[src/rtl/uop_pkg.sv]
// Shared configuration and the group entry layout for the uop group queue.
// Holds widths, queue geometry, the NOP micro-op and the grp_t record.
package uop_pkg;

    localparam int UOP_W = 20;
    localparam int K_W   = 16;
    localparam int SLOTS = 3;
    localparam int DEPTH = 4;

    localparam int CW = $clog2(SLOTS + 1);
    localparam int PW = $clog2(DEPTH);
    localparam int OW = $clog2(DEPTH + 1);
    localparam int SW = (SLOTS > 1) ? $clog2(SLOTS) : 1;

    localparam logic [UOP_W-1:0] NOP = 20'b0000_0000_1111_00_000_000;

    typedef struct packed {
        logic [SLOTS-1:0][UOP_W-1:0] uops;
        logic [CW-1:0]               count;
        logic [K_W-1:0]              temp;
    } grp_t;

endpackage

[src/rtl/uop_group_mem.sv]
// DEPTH x grp_t register file: one full-entry write port, one temp-only
// write port and one asynchronous read port.
// Ports: clk, a_rst (async active-low), i_we/i_waddr/i_wdata (entry write),
//        i_twe/i_taddr/i_tdata (temp write), i_raddr/o_rdata (read).
module uop_group_mem
    import uop_pkg::*;
(
    input  logic          clk,
    input  logic          a_rst,
    input  logic          i_we,
    input  logic [PW-1:0] i_waddr,
    input  grp_t          i_wdata,
    input  logic          i_twe,
    input  logic [PW-1:0] i_taddr,
    input  logic [K_W-1:0] i_tdata,
    input  logic [PW-1:0] i_raddr,
    output grp_t          o_rdata
);

    grp_t r_mem [DEPTH];

    // A full-entry write wins if both ports ever target the same entry.
    always_ff @(posedge clk or negedge a_rst) begin
        if (!a_rst) begin
            for (int i = 0; i < DEPTH; i++) begin
                r_mem[i] <= '0;
            end
        end else begin
            for (int i = 0; i < DEPTH; i++) begin
                if (i_we && (i_waddr == PW'(i))) begin
                    r_mem[i] <= i_wdata;
                end else if (i_twe && (i_taddr == PW'(i))) begin
                    r_mem[i].temp <= i_tdata;
                end
            end
        end
    end

    assign o_rdata = r_mem[i_raddr];

endmodule

[src/rtl/uop_group_queue.sv]
// Reservation queue of decoded micro-op groups between decode and the
// execute scheduler; issues one micro-op per scheduler acknowledge.
// Ports: clk, a_rst; decode side id_feed_req/ack, id_uops, id_uop_count,
//        id_k16; execute side ex_uop_next, ex_is_last, ex_is_valid,
//        ex_sched_ack, ex_data_out; mem_data_in/wr; flush; occupancy.
module uop_group_queue
    import uop_pkg::*;
(
    input  logic                   clk,
    input  logic                   a_rst,
    output logic                   id_feed_req,
    input  logic                   id_feed_ack,
    input  logic [SLOTS*UOP_W-1:0] id_uops,
    input  logic [CW-1:0]          id_uop_count,
    input  logic [K_W-1:0]         id_k16,
    output logic [UOP_W-1:0]       ex_uop_next,
    output logic                   ex_is_last,
    output logic                   ex_is_valid,
    input  logic                   ex_sched_ack,
    input  logic [K_W-1:0]         mem_data_in,
    input  logic                   mem_data_wr,
    output logic [K_W-1:0]         ex_data_out,
    input  logic                   flush,
    output logic [OW-1:0]          occupancy
);

    logic [PW-1:0] r_wr_ptr;
    logic [PW-1:0] r_rd_ptr;
    logic [OW-1:0] r_occ;
    logic [SW-1:0] r_idx;

    grp_t w_head;
    grp_t w_wdata;
    logic w_valid;
    logic w_last;
    logic w_pop;
    logic w_adv;
    logic w_push;
    logic w_twe;

    assign w_valid = (r_occ != '0);
    assign w_last  = w_valid
                   && ((32'(r_idx) + 32'd1) == 32'(w_head.count));
    assign w_pop   = ex_sched_ack & w_last;
    assign w_adv   = ex_sched_ack & w_valid & ~w_last;

    // A popping full queue frees its slot in the same cycle.
    assign id_feed_req = (r_occ < OW'(DEPTH)) | w_pop;

    // Empty groups are acknowledged but never stored.
    assign w_push = id_feed_ack & id_feed_req
                  & (id_uop_count != '0) & ~flush;

    // A temp write racing the pop of its group is dropped.
    assign w_twe = mem_data_wr & w_valid & ~w_pop & ~flush;

    assign w_wdata.uops  = id_uops;
    assign w_wdata.count = id_uop_count;
    assign w_wdata.temp  = id_k16;

    uop_group_mem u_mem (
        .clk     (clk),
        .a_rst   (a_rst),
        .i_we    (w_push),
        .i_waddr (r_wr_ptr),
        .i_wdata (w_wdata),
        .i_twe   (w_twe),
        .i_taddr (r_rd_ptr),
        .i_tdata (mem_data_in),
        .i_raddr (r_rd_ptr),
        .o_rdata (w_head)
    );

    always_ff @(posedge clk or negedge a_rst) begin
        if (!a_rst) begin
            r_wr_ptr <= '0;
            r_rd_ptr <= '0;
            r_occ    <= '0;
            r_idx    <= '0;
        end else if (flush) begin
            r_wr_ptr <= '0;
            r_rd_ptr <= '0;
            r_occ    <= '0;
            r_idx    <= '0;
        end else begin
            if (w_push) begin
                r_wr_ptr <= r_wr_ptr + 1'b1;
            end
            if (w_pop) begin
                r_rd_ptr <= r_rd_ptr + 1'b1;
                r_idx    <= '0;
            end else if (w_adv) begin
                r_idx    <= r_idx + 1'b1;
            end
            unique case ({w_push, w_pop})
                2'b10:   r_occ <= r_occ + 1'b1;
                2'b01:   r_occ <= r_occ - 1'b1;
                default: r_occ <= r_occ;
            endcase
        end
    end

    assign ex_is_valid = w_valid;
    assign ex_is_last  = w_last;
    assign ex_uop_next = w_valid ? w_head.uops[r_idx] : NOP;
    assign ex_data_out = w_valid ? w_head.temp : '0;
    assign occupancy   = r_occ;

endmodule

[config.mk]
export PLATFORM = ihp-sg13g2
export DESIGN_NAME = uop_group_queue
export DESIGN_NICKNAME = d
export VERILOG_FILES = /design/src/rtl/uop_pkg.sv /design/src/rtl/uop_group_mem.sv /design/src/rtl/uop_group_queue.sv
export SDC_FILE = /design/constraint.sdc
export NUM_CORES = 1
export LEC_CHECK = 0
export ABC_AREA = 1
export BUFFER_PORTS_ARGS = -buffer_cell sg13g2_buf_4
export CAP_MARGIN = 5
export CORE_ASPECT_RATIO = 0.5
export CORE_UTILIZATION = 50
export DETAILED_ROUTE_END_ITERATION = 10
export PLACE_DENSITY_LB_ADDON = 0.1
export SLEW_MARGIN = 30
export SYNTH_ARGS = -nofsm -noshare
export SYNTH_HDL_FRONTEND = slang
export SYNTH_HIERARCHICAL = 1
export SYNTH_SLANG_ARGS = --single-unit
[constraint.sdc]
create_clock -name clk -period 3.15 [get_ports clk]
set_input_delay 0.63 -clock clk [delete_from_list [all_inputs] [get_ports clk]]
set_output_delay 0.63 -clock clk [all_outputs]
set_load 0.03 [all_outputs]
==> results of run 1 <==
[worst max-delay path, cell delays in order (launching register included)]
cell and delay, ns:
dfrbpq_1 0.25, buf_1 0.20, buf_1 0.25, buf_1 0.20
buf_1 0.19, a21oi_1 0.10, a22oi_1 0.10, nand2b_1 0.13
nand3_1 0.22, a21oi_1 0.14, buf_4 0.14
[Yosys cell counts]
cell | n | area, sq um
a21oi_1 | 179 | 1624
a22oi_1 | 78 | 846.2
and2_1 | 1 | 9.072
buf_1 | 45 | 326.6
buf_16 | 1 | 45.36
buf_2 | 46 | 417.3
buf_4 | 39 | 566.1
buf_8 | 18 | 424.6
dfrbpq_1 | 321 | 15730
inv_1 | 110 | 598.8
inv_16 | 1 | 34.47
inv_2 | 2 | 14.52
inv_4 | 5 | 54.43
inv_8 | 1 | 18.14
nand2_1 | 690 | 5008
nand2_2 | 14 | 152.4
nand2b_1 | 36 | 326.6
nand2b_2 | 1 | 14.52
nand3_1 | 110 | 997.9
nand3b_1 | 1 | 12.70
nand4_1 | 1 | 10.89
nor2_1 | 5 | 36.29
nor2_2 | 4 | 43.55
nor2b_1 | 18 | 163.3
nor2b_2 | 3 | 38.10
nor3_1 | 4 | 36.29
o21ai_1 | 262 | 2377
xnor2_1 | 1 | 14.52
xor2_1 | 1 | 14.52
[layout make-up]
cell class | instances | area (sq um) | area share
clock buffer | 58 | 2631 | 0.07552
timing repair buffer | 413 | 4026 | 0.1156
multi-input combinational | 1409 | 11730 | 0.3367
sequential | 321 | 15730 | 0.4514
inverter | 119 | 720.3 | 0.02068
clock inverter | 1 | 5.443 | 0.0001562
[kinds of logic (layout without fill, tap and decap cells)]
kind of cell,Yosys count,in the layout,synth area share
and+or+nand+nor,888,888,0.2287
AOI/OAI and AO/OA,519,519,0.1618
xor gates and xnor gates,2,2,0.0009693
buffers and inverters,268,591,0.08348
DFF,321,321,0.5250
[stage by stage]
step | power, W | util | setup slack, ns | hold slack (ns) | cells
after floorplan | 0.009790 | - | 1.011 | 0.2675 | 1998
after global placement | 0.01103 | 0.5477 | 0.5951 | 0.2772 | 2262
after CTS | 0.01505 | 0.5926 | 0.2230 | 0.2891 | 2321
final | 0.01502 | 0.5926 | 0.3071 | 0.2858 | 2321
after global routing | 0.01565 | 0.5926 | 0.03942 | 0.2988 | 2321
after detailed placement | 0.01108 | 0.5477 | 0.5225 | 0.2812 | 2262
[path summary, 6_finish.rpt]
check	startpoint	end	cells after the start
max reg2reg	r_rd_ptr[0]$_DFFE_PN0P_	u_mem/r_mem[171]$_DFFE_PN0P_	18
max	r_rd_ptr[0]$_DFFE_PN0P_	ex_uop_next[12]	10
min	u_mem/r_mem[192]$_DFFE_PN0P_	u_mem/r_mem[192]$_DFFE_PN0P_	2
max in group asynchronous	a_rst	u_mem/r_mem[102]$_DFFE_PN0P_	5
min reg2reg	u_mem/r_mem[192]$_DFFE_PN0P_	u_mem/r_mem[192]$_DFFE_PN0P_	2
min in group asynchronous	a_rst	u_mem/r_mem[126]$_DFFE_PN0P_	2
[power by group through the flow]
stage | sequential (W) | clock, W | combinational [W]
finish | 0.00773 | 0.00397 | 0.00332
global route | 0.00782 | 0.00414 | 0.00369
CTS | 0.00773 | 0.00399 | 0.00333
detailed placement | 0.00776 | 0 | 0.00332
global placement | 0.00777 | 0 | 0.00326
floorplan | 0.00761 | 0 | 0.00218
[per-layer routing]
| metal | up-vias | share of wire | track usage |
|---|---|---|---|
| Metal2 | 6735 | 0.50 | 0.2508 |
| Metal1 | 7461 | - | - |
| Metal4 | 2 | 0.030 | 0.001735 |
| Metal5 | - | 0.000046 | 0 |
| Metal3 | 305 | 0.47 | 0.1830 |
[sequential cells by signal, summed over array words and instances (netlist names)]
name and cells:
u_mem/r_mem 312, r_rd_ptr 2, r_idx 2, r_wr_ptr 2
occupancy 3
[cell usage in the layout, fill, tap and decap left out, drive strengths merged]
cell,instances
buf,471
nand4,1
a22oi,78
nand3b,1
dfrbpq,321
a21oi,179
o21ai,262
nand2,704
nand2b,37
and2,1
nor3,4
xor2,1
inv,120
xnor2,1
nand3,110
nor2b,21
nor2,9
==> metrics, run 1 <==
post-CTS setup buffer count=0; CTS tree=built; sequential share of the synthesized area=0.5250; pwr/cell area=~430 mW/mm^2; GRT overflow=0; Setup Total Neg Slack=0 ns; DP HPWL=50.53 mm; Comb power frac=0.221; status=complete, no violations; Rel. slew slack=0.7974; warnings from Yosys=4; Avg Cell Area, Syn=between 10 and 15 sq um; setup violators final=0; Die ar.=between 0.07 and 0.08 sq mm; Nets=between 2000 and 2500; Clock Skew=~0.0083 ns; Fillers=roughly 3200; routability cong.=~0.46; total track usage=0.1072; Clock Power Share=0.265; switching pwr=roughly 0.0037 W; htree depth=3; Std-Cell Rows=45; placed inst area=~0.032 sq mm; peak supply drop=between 0.015 and 0.02 V; Final ANT Viol Nets=0; FF+latch count, synth=~320; starting density of the core=0.5095; Post-Syn Nets=about 2100; critical path type=reg2out; CP endpoint kind=primary output; clock latency on the worst-skew pair=0.28 ns; DRC=0; Tap Count=0; Clock Tree Root=buf_16; CP Max Fanout=8; die extent in y=roughly 210 um; P_int=about 0.011 W; WL Metal4=between 1.5 and 2 mm; share of layout cells above drive strength 1=0.1004; First-pass DRT Iterations=4; Post-Syn Area=~0.03 sq mm; first-pass GRT wire length=101.3 mm; min cycle time layout=between 2 and 3 ns; post-route cell area=roughly 0.035 sq mm; clock slew at reported path FFs=roughly 0.030 ns; hold_buf cts=0; antenna cell count=0; Cell variety after synth=29; vias in the first global route=about 15000; post-cts gate resize count=0; Fmax=0.3518 GHz; RSZ-0062 raised after global routing=false; Ports=approximately 140; Clock Sink Count=around 320; DR WL/cell=between 20 and 30 um; maximum clock insertion buffer count=3; Final Max Slew Viols=0; Die Width=381.1 um; Detailed Route Iter0 Violations=769; Final Cycle Share=0.9025; Core ar.=slightly below 0.06 sq mm; R2R Setup Slk=around 0.43 ns; via count=between 10000 and 15000; Hold WC Path Type=reg2reg; sequential share of power=0.514; Worst Path Required=2.52 ns; WP data arrival=between 2 and 2.5 ns; largest net degree at the start of global routing=9; sw frac=0.2496; Metal2 WL=33.00 mm; initial antenna violation count=0; max-fanout violation count=0; Area growth syn-to-layout=16.30%; final hold vios=0; Num CTS Buffers=50; MaxCap Viol Count=0; DR WL Metal3=30.58 mm; Via-to-Cell Ratio=around 6.2; Lkg Pwr=about 1700 nW; final WL=around 66 mm; port bufs=141; Slew @ Worst Pin=about 0.51 ns; Critical Path Start Type=register; Mapped Cells=~2000
(Power assumes the default switching activity.)
==> run 2: changes to the inputs <==
RECOVER_POWER = 25   (was not set)
==> run 2 against run 1 <==
- register-to-register slack barely moved
- clock skew about the same
- largest power group unchanged
- first-iteration DRC count is the same
- largest cell class unchanged
- combinational power hardly changed
- die area did not move
- via count is the same
- sequential share of layout area about the same
- design area barely moved
==> metrics, run 2 (synthesis results as in run 1) <==
Worst Path Required=2.52 ns (about the same); Die ar.=0.07930 sq mm (unchanged); post-cts gate resize count=0 (unchanged); critical path type=reg2out; final hold vios=0 (unchanged); sequential share of power=0.514 (about the same); Die Width=381.1 um (unchanged); Core ar.=0.05879 sq mm (unchanged); largest reg by FF count=u_mem/r_mem; min cycle time layout=2.843 ns (-0.000009000 ns); via count=14500 (unchanged); pwr/cell area=431.2 mW/mm^2 (about the same); Detailed Route Iter0 Violations=769 (unchanged); most frequent cells in the layout=690 x nand2_1, 321 x dfrbpq_1, 271 x buf_1; DP Cell Count=2262 (unchanged); post-CTS setup buffer count=0 (unchanged); clock latency on the worst-skew pair=0.28 ns (about the same); Rel. slew slack=0.7974 (unchanged); Final ANT Viol Nets=0 (unchanged); RSZ-0062 raised after global routing=false; Hold WC Path Type=reg2reg; most common cell after layout, fill and taps aside=nand2_1; Tap Count=0 (unchanged); Clock Power Share=0.265 (about the same); number of flip-flops in the largest register=312 (unchanged); Power, Total=0.01502 W (about the same); DR WL Metal3=30.58 mm (about the same); Final Instance Count excl. Fillers=2321 (unchanged); MaxCap Viol Count=0 (unchanged); routability cong.=0.4639 (unchanged); GRT overflow=0 (unchanged); clock slew at reported path FFs=0.03 ns (about the same); First-pass DRT Iterations=4 (unchanged); CP Max Fanout=8 (unchanged); switching pwr=0.003750 W (about the same); first-pass GRT wire length=101.3 mm (unchanged); Setup Total Neg Slack=0 ns (unchanged); final WL=65.55 mm (about the same); vias in the first global route=14850 (unchanged); starting density of the core=0.5095 (unchanged); Final Max Slew Viols=0 (unchanged); Clock Tree Root=buf_16; antenna cell count=0 (unchanged); Metal2 WL=33.03 mm (about the same); WL Metal4=1.938 mm (-1.3%); hold_buf cts=0 (unchanged); initial antenna violation count=0 (unchanged); Critical Path Start Type=register; maximum clock insertion buffer count=3 (unchanged); Std-Cell Rows=45 (unchanged); status=complete, no violations; total track usage=0.1072 (unchanged); WP data arrival=2.21 ns (about the same); peak supply drop=0.01846 V (about the same); fin util=0.5924 (about the same); DRC=0 (unchanged); Final Cycle Share=0.9025 (about the same); setup violators final=0 (unchanged); P_int=0.01127 W (about the same); htree depth=3 (unchanged); Area growth syn-to-layout=16.27% (about the same); Ports=142 (unchanged); Clock Sink Count=321 (unchanged); setup ws final=0.3072 ns (+0.000009000 ns); DP Worst Slack=0.5225 ns (unchanged); Nets=2414 (unchanged); largest net degree at the start of global routing=9 (unchanged); Clock Skew=0.008340 ns (+0.00000003000 ns); die extent in y=208.1 um (unchanged); DP HPWL=50.53 mm (unchanged); CTS tree=built; Via-to-Cell Ratio=6.249 (unchanged); Fmax=0.3518 GHz (about the same); sw frac=0.2497 (about the same); Lkg Pwr=1711 nW (about the same); DR WL/cell=28.24 um (about the same); max-fanout violation count=0 (unchanged); share of layout cells above drive strength 1=0.09953 (-0.0008617); port bufs=141 (unchanged); Slew @ Worst Pin=0.5079 ns (unchanged); Comb power frac=0.221 (about the same); Num CTS Buffers=50 (unchanged); CP endpoint kind=primary output
[run 2: area by class of cell]
class / count / area (sq um)
sequential: 321 / 15730
inverter: 119 / 720.3
clock buffer: 58 / 2631
clock inverter: 1 / 5.443
fill: 3184 / 23960
timing repair buffer: 413 / 4017
multi-input combinational: 1409 / 11730
[run 2: final timing paths]
path / from / endpoint / slack (ns) / cells after the start
setup reg to reg: r_rd_ptr[0]$_DFFE_PN0P_ / u_mem/r_mem[171]$_DFFE_PN0P_ / 0.43 / 18
hold / removal: u_mem/r_mem[192]$_DFFE_PN0P_ / u_mem/r_mem[192]$_DFFE_PN0P_ / 0.29 / 2
hold reg to reg: u_mem/r_mem[192]$_DFFE_PN0P_ / u_mem/r_mem[192]$_DFFE_PN0P_ / 0.29 / 2
min in group asynchronous: a_rst / u_mem/r_mem[287]$_DFFE_PN0P_ / 0.85 / 2
setup / recovery: r_rd_ptr[0]$_DFFE_PN0P_ / ex_uop_next[12] / 0.31 / 10
max in group asynchronous: a_rst / u_mem/r_mem[102]$_DFFE_PN0P_ / 1.51 / 5
[run 2: per-stage QoR]
stage / hold slack [ns] / cell area, sq um
2_1_floorplan: 0.2675 / 29950
3_3_place_gp: 0.2772 / 32200
3_5_place_dp: 0.2812 / 32200
4_1_cts: 0.2891 / 34840
5_1_grt: 0.2988 / 34830
6_report: 0.2858 / 34830
[run 2: per-layer routing]
metal	track usage	share of wire
Metal2	0.2508	0.50
Metal3	0.1830	0.47
Metal4	0.001735	0.030
Metal5	0	0.000046
[run 2: critical path, cell delays in order (launching register included)]
cell and delay (ns):
dfrbpq_1 0.25, buf_1 0.20, buf_1 0.25, buf_1 0.20, buf_1 0.19, a21oi_1 0.10
a22oi_1 0.10, nand2b_1 0.13, nand3_1 0.22, a21oi_1 0.14, buf_4 0.14
[run 2: power by group through the flow]
| stage | clock [W] | sequential (W) | combinational, W |
|---|---|---|---|
| 3_3_place_gp | 0 | 0.00777 | 0.00326 |
| 2_1_floorplan | 0 | 0.00761 | 0.00218 |
| 4_1_cts | 0.00399 | 0.00773 | 0.00333 |
| 5_1_grt | 0.00414 | 0.00782 | 0.00369 |
| 3_5_place_dp | 0 | 0.00776 | 0.00332 |
| 6_report | 0.00397 | 0.00773 | 0.00332 |
==> run 3: changes to the inputs <==
ABC_AREA = not set   (was 1)
==> run 3 against run 2 <==
- critical path type unchanged
- design area fell by 5.3%
- cell count shrank 40%
- sequential power down 6.0%
- via count shrank 32%
- highest routed layer unchanged
- sequential share of layout area increased by 2.5 points
- critical endpoint is now ex_data_out[6]
==> metrics, run 3 <==
status=complete, no violations; hold_buf cts=0 (unchanged); number of flip-flops in the largest register=312 (unchanged); share of layout cells above drive strength 1=0.1568 (+0.05727); Metal3 Usage GRT=0.1574 (-0.02554); warnings from Yosys=4 (unchanged); DR WL/cell=40.32 um (+43%); largest reg by FF count=u_mem/r_mem; Clock Tree Root=buf_16; Final Cycle Share=0.9025 (about the same); peak supply drop=0.005660 V (-69%); xor/xnor share of the synthesized area=0.001027 (+0.00005794); Via-to-Cell Ratio=7.149 (+14%); MaxCap Viol Count=0 (unchanged); mux cell area share after synthesis=0.2978 (+0.2978); leading area contributor after synthesis=dfrbpq_1; Fillers=2631 (-17%); register area=0.01573 sq mm (unchanged); GRT overflow=0 (unchanged); Lkg Pwr=1705 nW (-0.37%); sequential share of the synthesized area=0.5564 (+0.03139); clock latency on the worst-skew pair=0.28 ns (about the same); ys flop type=dfrbpq_1; Post-Syn Nets=1200 (-43%); Mapped Cells=1100 (-45%); port bufs=141 (unchanged); vias in the first global route=11020 (-26%); Detailed Route Iter0 Violations=382 (-50%); CP startpoint=r_rd_ptr[0]$_DFFE_PN0P_; clock slew at reported path FFs=0.02 ns (about the same); htree depth=3 (unchanged); Clock Skew=0.008518 ns (+0.0001781 ns); Nets=1477 (-39%); commonest cells in the netlist=321 x dfrbpq_1, 300 x mux2_1, 86 x a22oi_1; r2r startpoint=r_rd_ptr[0]$_DFFE_PN0P_; most numerous cell in the Yosys netlist=dfrbpq_1; post-CTS setup buffer count=0 (unchanged); Die Width=371.2 um (-2.6%); CP Max Fanout=8 (unchanged); Cell variety after synth=34 (+17%); post-synthesis compound-gate area fraction=0.05497 (-0.1069); RSZ-0062 raised after global routing=false; most common cell after layout, fill and taps aside=dfrbpq_1; final WL=55.80 mm (-15%); pwr/cell area=388.8 mW/mm^2 (-9.8%); DP HPWL=42.30 mm (-16%); Final ANT Viol Nets=0 (unchanged); CP endpoint kind=primary output; Setup Total Neg Slack=0 ns (unchanged); initial antenna violation count=0 (unchanged); simple-gate share of the synthesized area=0.03993 (-0.1888); maximum clock insertion buffer count=3 (unchanged); largest net degree at the start of global routing=9 (unchanged); Clock Sink Count=321 (unchanged); most used routing layer=Metal2; final hold vios=0 (unchanged); Critical Path Start Type=register; first-pass GRT wire length=84.20 mm (-17%); Worst Path Required=2.52 ns (about the same); Metal4 usage=0 (-0.001735); Reg2Reg Capture Point=u_mem/r_mem[250]$_DFFE_PN0P_; Std-Cell Rows=44 (-2.2%); CP Capture Point=ex_data_out[6]; area of the multi-input gates=0.01113 sq mm (-5.1%); WP data arrival=2.21 ns (about the same); post-route cell area=0.03298 sq mm (-5.3%); Slew @ Worst Pin=0.4779 ns (-0.03002 ns); total track usage=0.09537 (-0.01184); critical path type=reg2out; share of the synthesized area in the top cell type=0.5564 (+0.03139); largest family of logic cells by synthesized area=multiplexers; First-pass DRT Iterations=4 (unchanged); via count=9894 (-32%); DRC=0 (unchanged); Die ar.=0.07541 sq mm (-4.9%); grt Metal2 use=0.2307 (-0.02005); Final Max Slew Viols=0 (unchanged); Avg Cell Area, Syn=25.70 sq um (+71%); min cycle time layout=2.843 ns (+0.00001500 ns); R2R Setup Slk=0.59 ns (+0.16 ns); starting density of the core=0.5065 (-0.003034); Fmax=0.3518 GHz (about the same); antenna cell count=0 (unchanged); most frequent cells in the layout=321 x dfrbpq_1, 300 x mux2_1, 168 x buf_1; FF+latch count, synth=321 (unchanged); Ports=142 (unchanged); Post-Syn Area=0.02826 sq mm (-5.6%); Area growth syn-to-layout=16.67%; routability cong.=0.4982 (+7.4%); Rel. slew slack=0.8094 (+0.01197); die extent in y=203.1 um (-2.4%); Core ar.=0.05580 sq mm (-5.1%); Tap Count=0 (unchanged); post-cts gate resize count=0 (unchanged); setup violators final=0 (unchanged); Hold WC Path Type=reg2reg; Num CTS Buffers=50 (unchanged); worst r2r path cells=10 (-8); max-fanout violation count=0 (unchanged); CTS tree=built; top cells by area, synth=dfrbpq_1 56%, mux2_1 19%, mux4_1 11%, a22oi_1 3.3%, buf_4 1.2%; placed inst area=0.03035 sq mm (-5.7%)
## run 3: cell count changes after synthesis, sizes merged, moves of 33 or more
| cell | before | now |
|---|---|---|
| nor2 | 9 | 43 |
| o21ai | 262 | 22 |
| mux2 | 0 | 300 |
| buf | 149 | 93 |
| nand3 | 110 | 2 |
| mux4 | 0 | 78 |
| a21oi | 179 | 38 |
| nand2b | 37 | 4 |
| nand2 | 704 | 28 |
| inv | 119 | 22 |
## run 3: routing by layer
layer / up-vias / wire length (um)
Metal1: 4985 / -
Metal2: 4764 / 29840
Metal3: 141 / 25060
Metal5: - / 9
Metal4: 4 / 887
## run 3: final cells by class
cell class                      instances  area share
Timing Repair Buffer                  318      0.1020
Multi-Input combinational cell        664      0.3375
Inverter                               22    0.003741
Clock inverter                          1   0.0001651
Clock buffer                           58     0.07978
Sequential cell                       321      0.4769
## run 3: per-stage QoR
step                      hold WS [ns]  total power, W  std cells    util  setup WS (ns)
after CTS                       0.2973         0.01286       1384  0.5912         0.2918
final                           0.2999         0.01282       1384  0.5909         0.3071
after global routing            0.3087         0.01320       1384  0.5909         0.1532
after global placement          0.2810        0.008877       1325  0.5439         0.6241
after floorplan                 0.2713        0.008311       1100       -         0.9365
after detailed placement        0.2899        0.008915       1325  0.5439         0.5942
## run 3: power breakdown
part           switching, W  internal, W
registers          0.000376      0.00689
logic              0.000625     0.000976
clock network       0.00127      0.00267
total               0.00228       0.0105
## run 3: worst min-delay path by stage
stage | from | end | slack, ns | depth (start not counted)
after CTS | u_mem/r_mem[4]$_DFFE_PN0P_ | u_mem/r_mem[4]$_DFFE_PN0P_ | 0.30 | 2
after floorplan | u_mem/r_mem[0]$_DFFE_PN0P_ | u_mem/r_mem[0]$_DFFE_PN0P_ | 0.27 | 2
after detailed placement | u_mem/r_mem[4]$_DFFE_PN0P_ | u_mem/r_mem[4]$_DFFE_PN0P_ | 0.29 | 2
after global placement | u_mem/r_mem[11]$_DFFE_PN0P_ | u_mem/r_mem[11]$_DFFE_PN0P_ | 0.28 | 2
final | u_mem/r_mem[4]$_DFFE_PN0P_ | u_mem/r_mem[4]$_DFFE_PN0P_ | 0.30 | 2
after global routing | u_mem/r_mem[4]$_DFFE_PN0P_ | u_mem/r_mem[4]$_DFFE_PN0P_ | 0.31 | 2
## run 3: cells by family after synthesis
| group | after synthesis |
|---|---|
| AO/OA/AOI/OAI | 151 |
| XOR/XNOR | 2 |
| flip-flops | 321 |
| multiplexers | 378 |
| AND/OR/NAND/NOR | 133 |
| buffers and inverters | 115 |
## run 3: critical path, stage by stage, from the launching register on
cell      delay (ns)
dfrbpq_1        0.35
buf_1           0.23
buf_1           0.23
buf_1           0.21
buf_1           0.23
buf_1           0.24
mux4_1          0.28
and2_1          0.08
buf_4           0.09
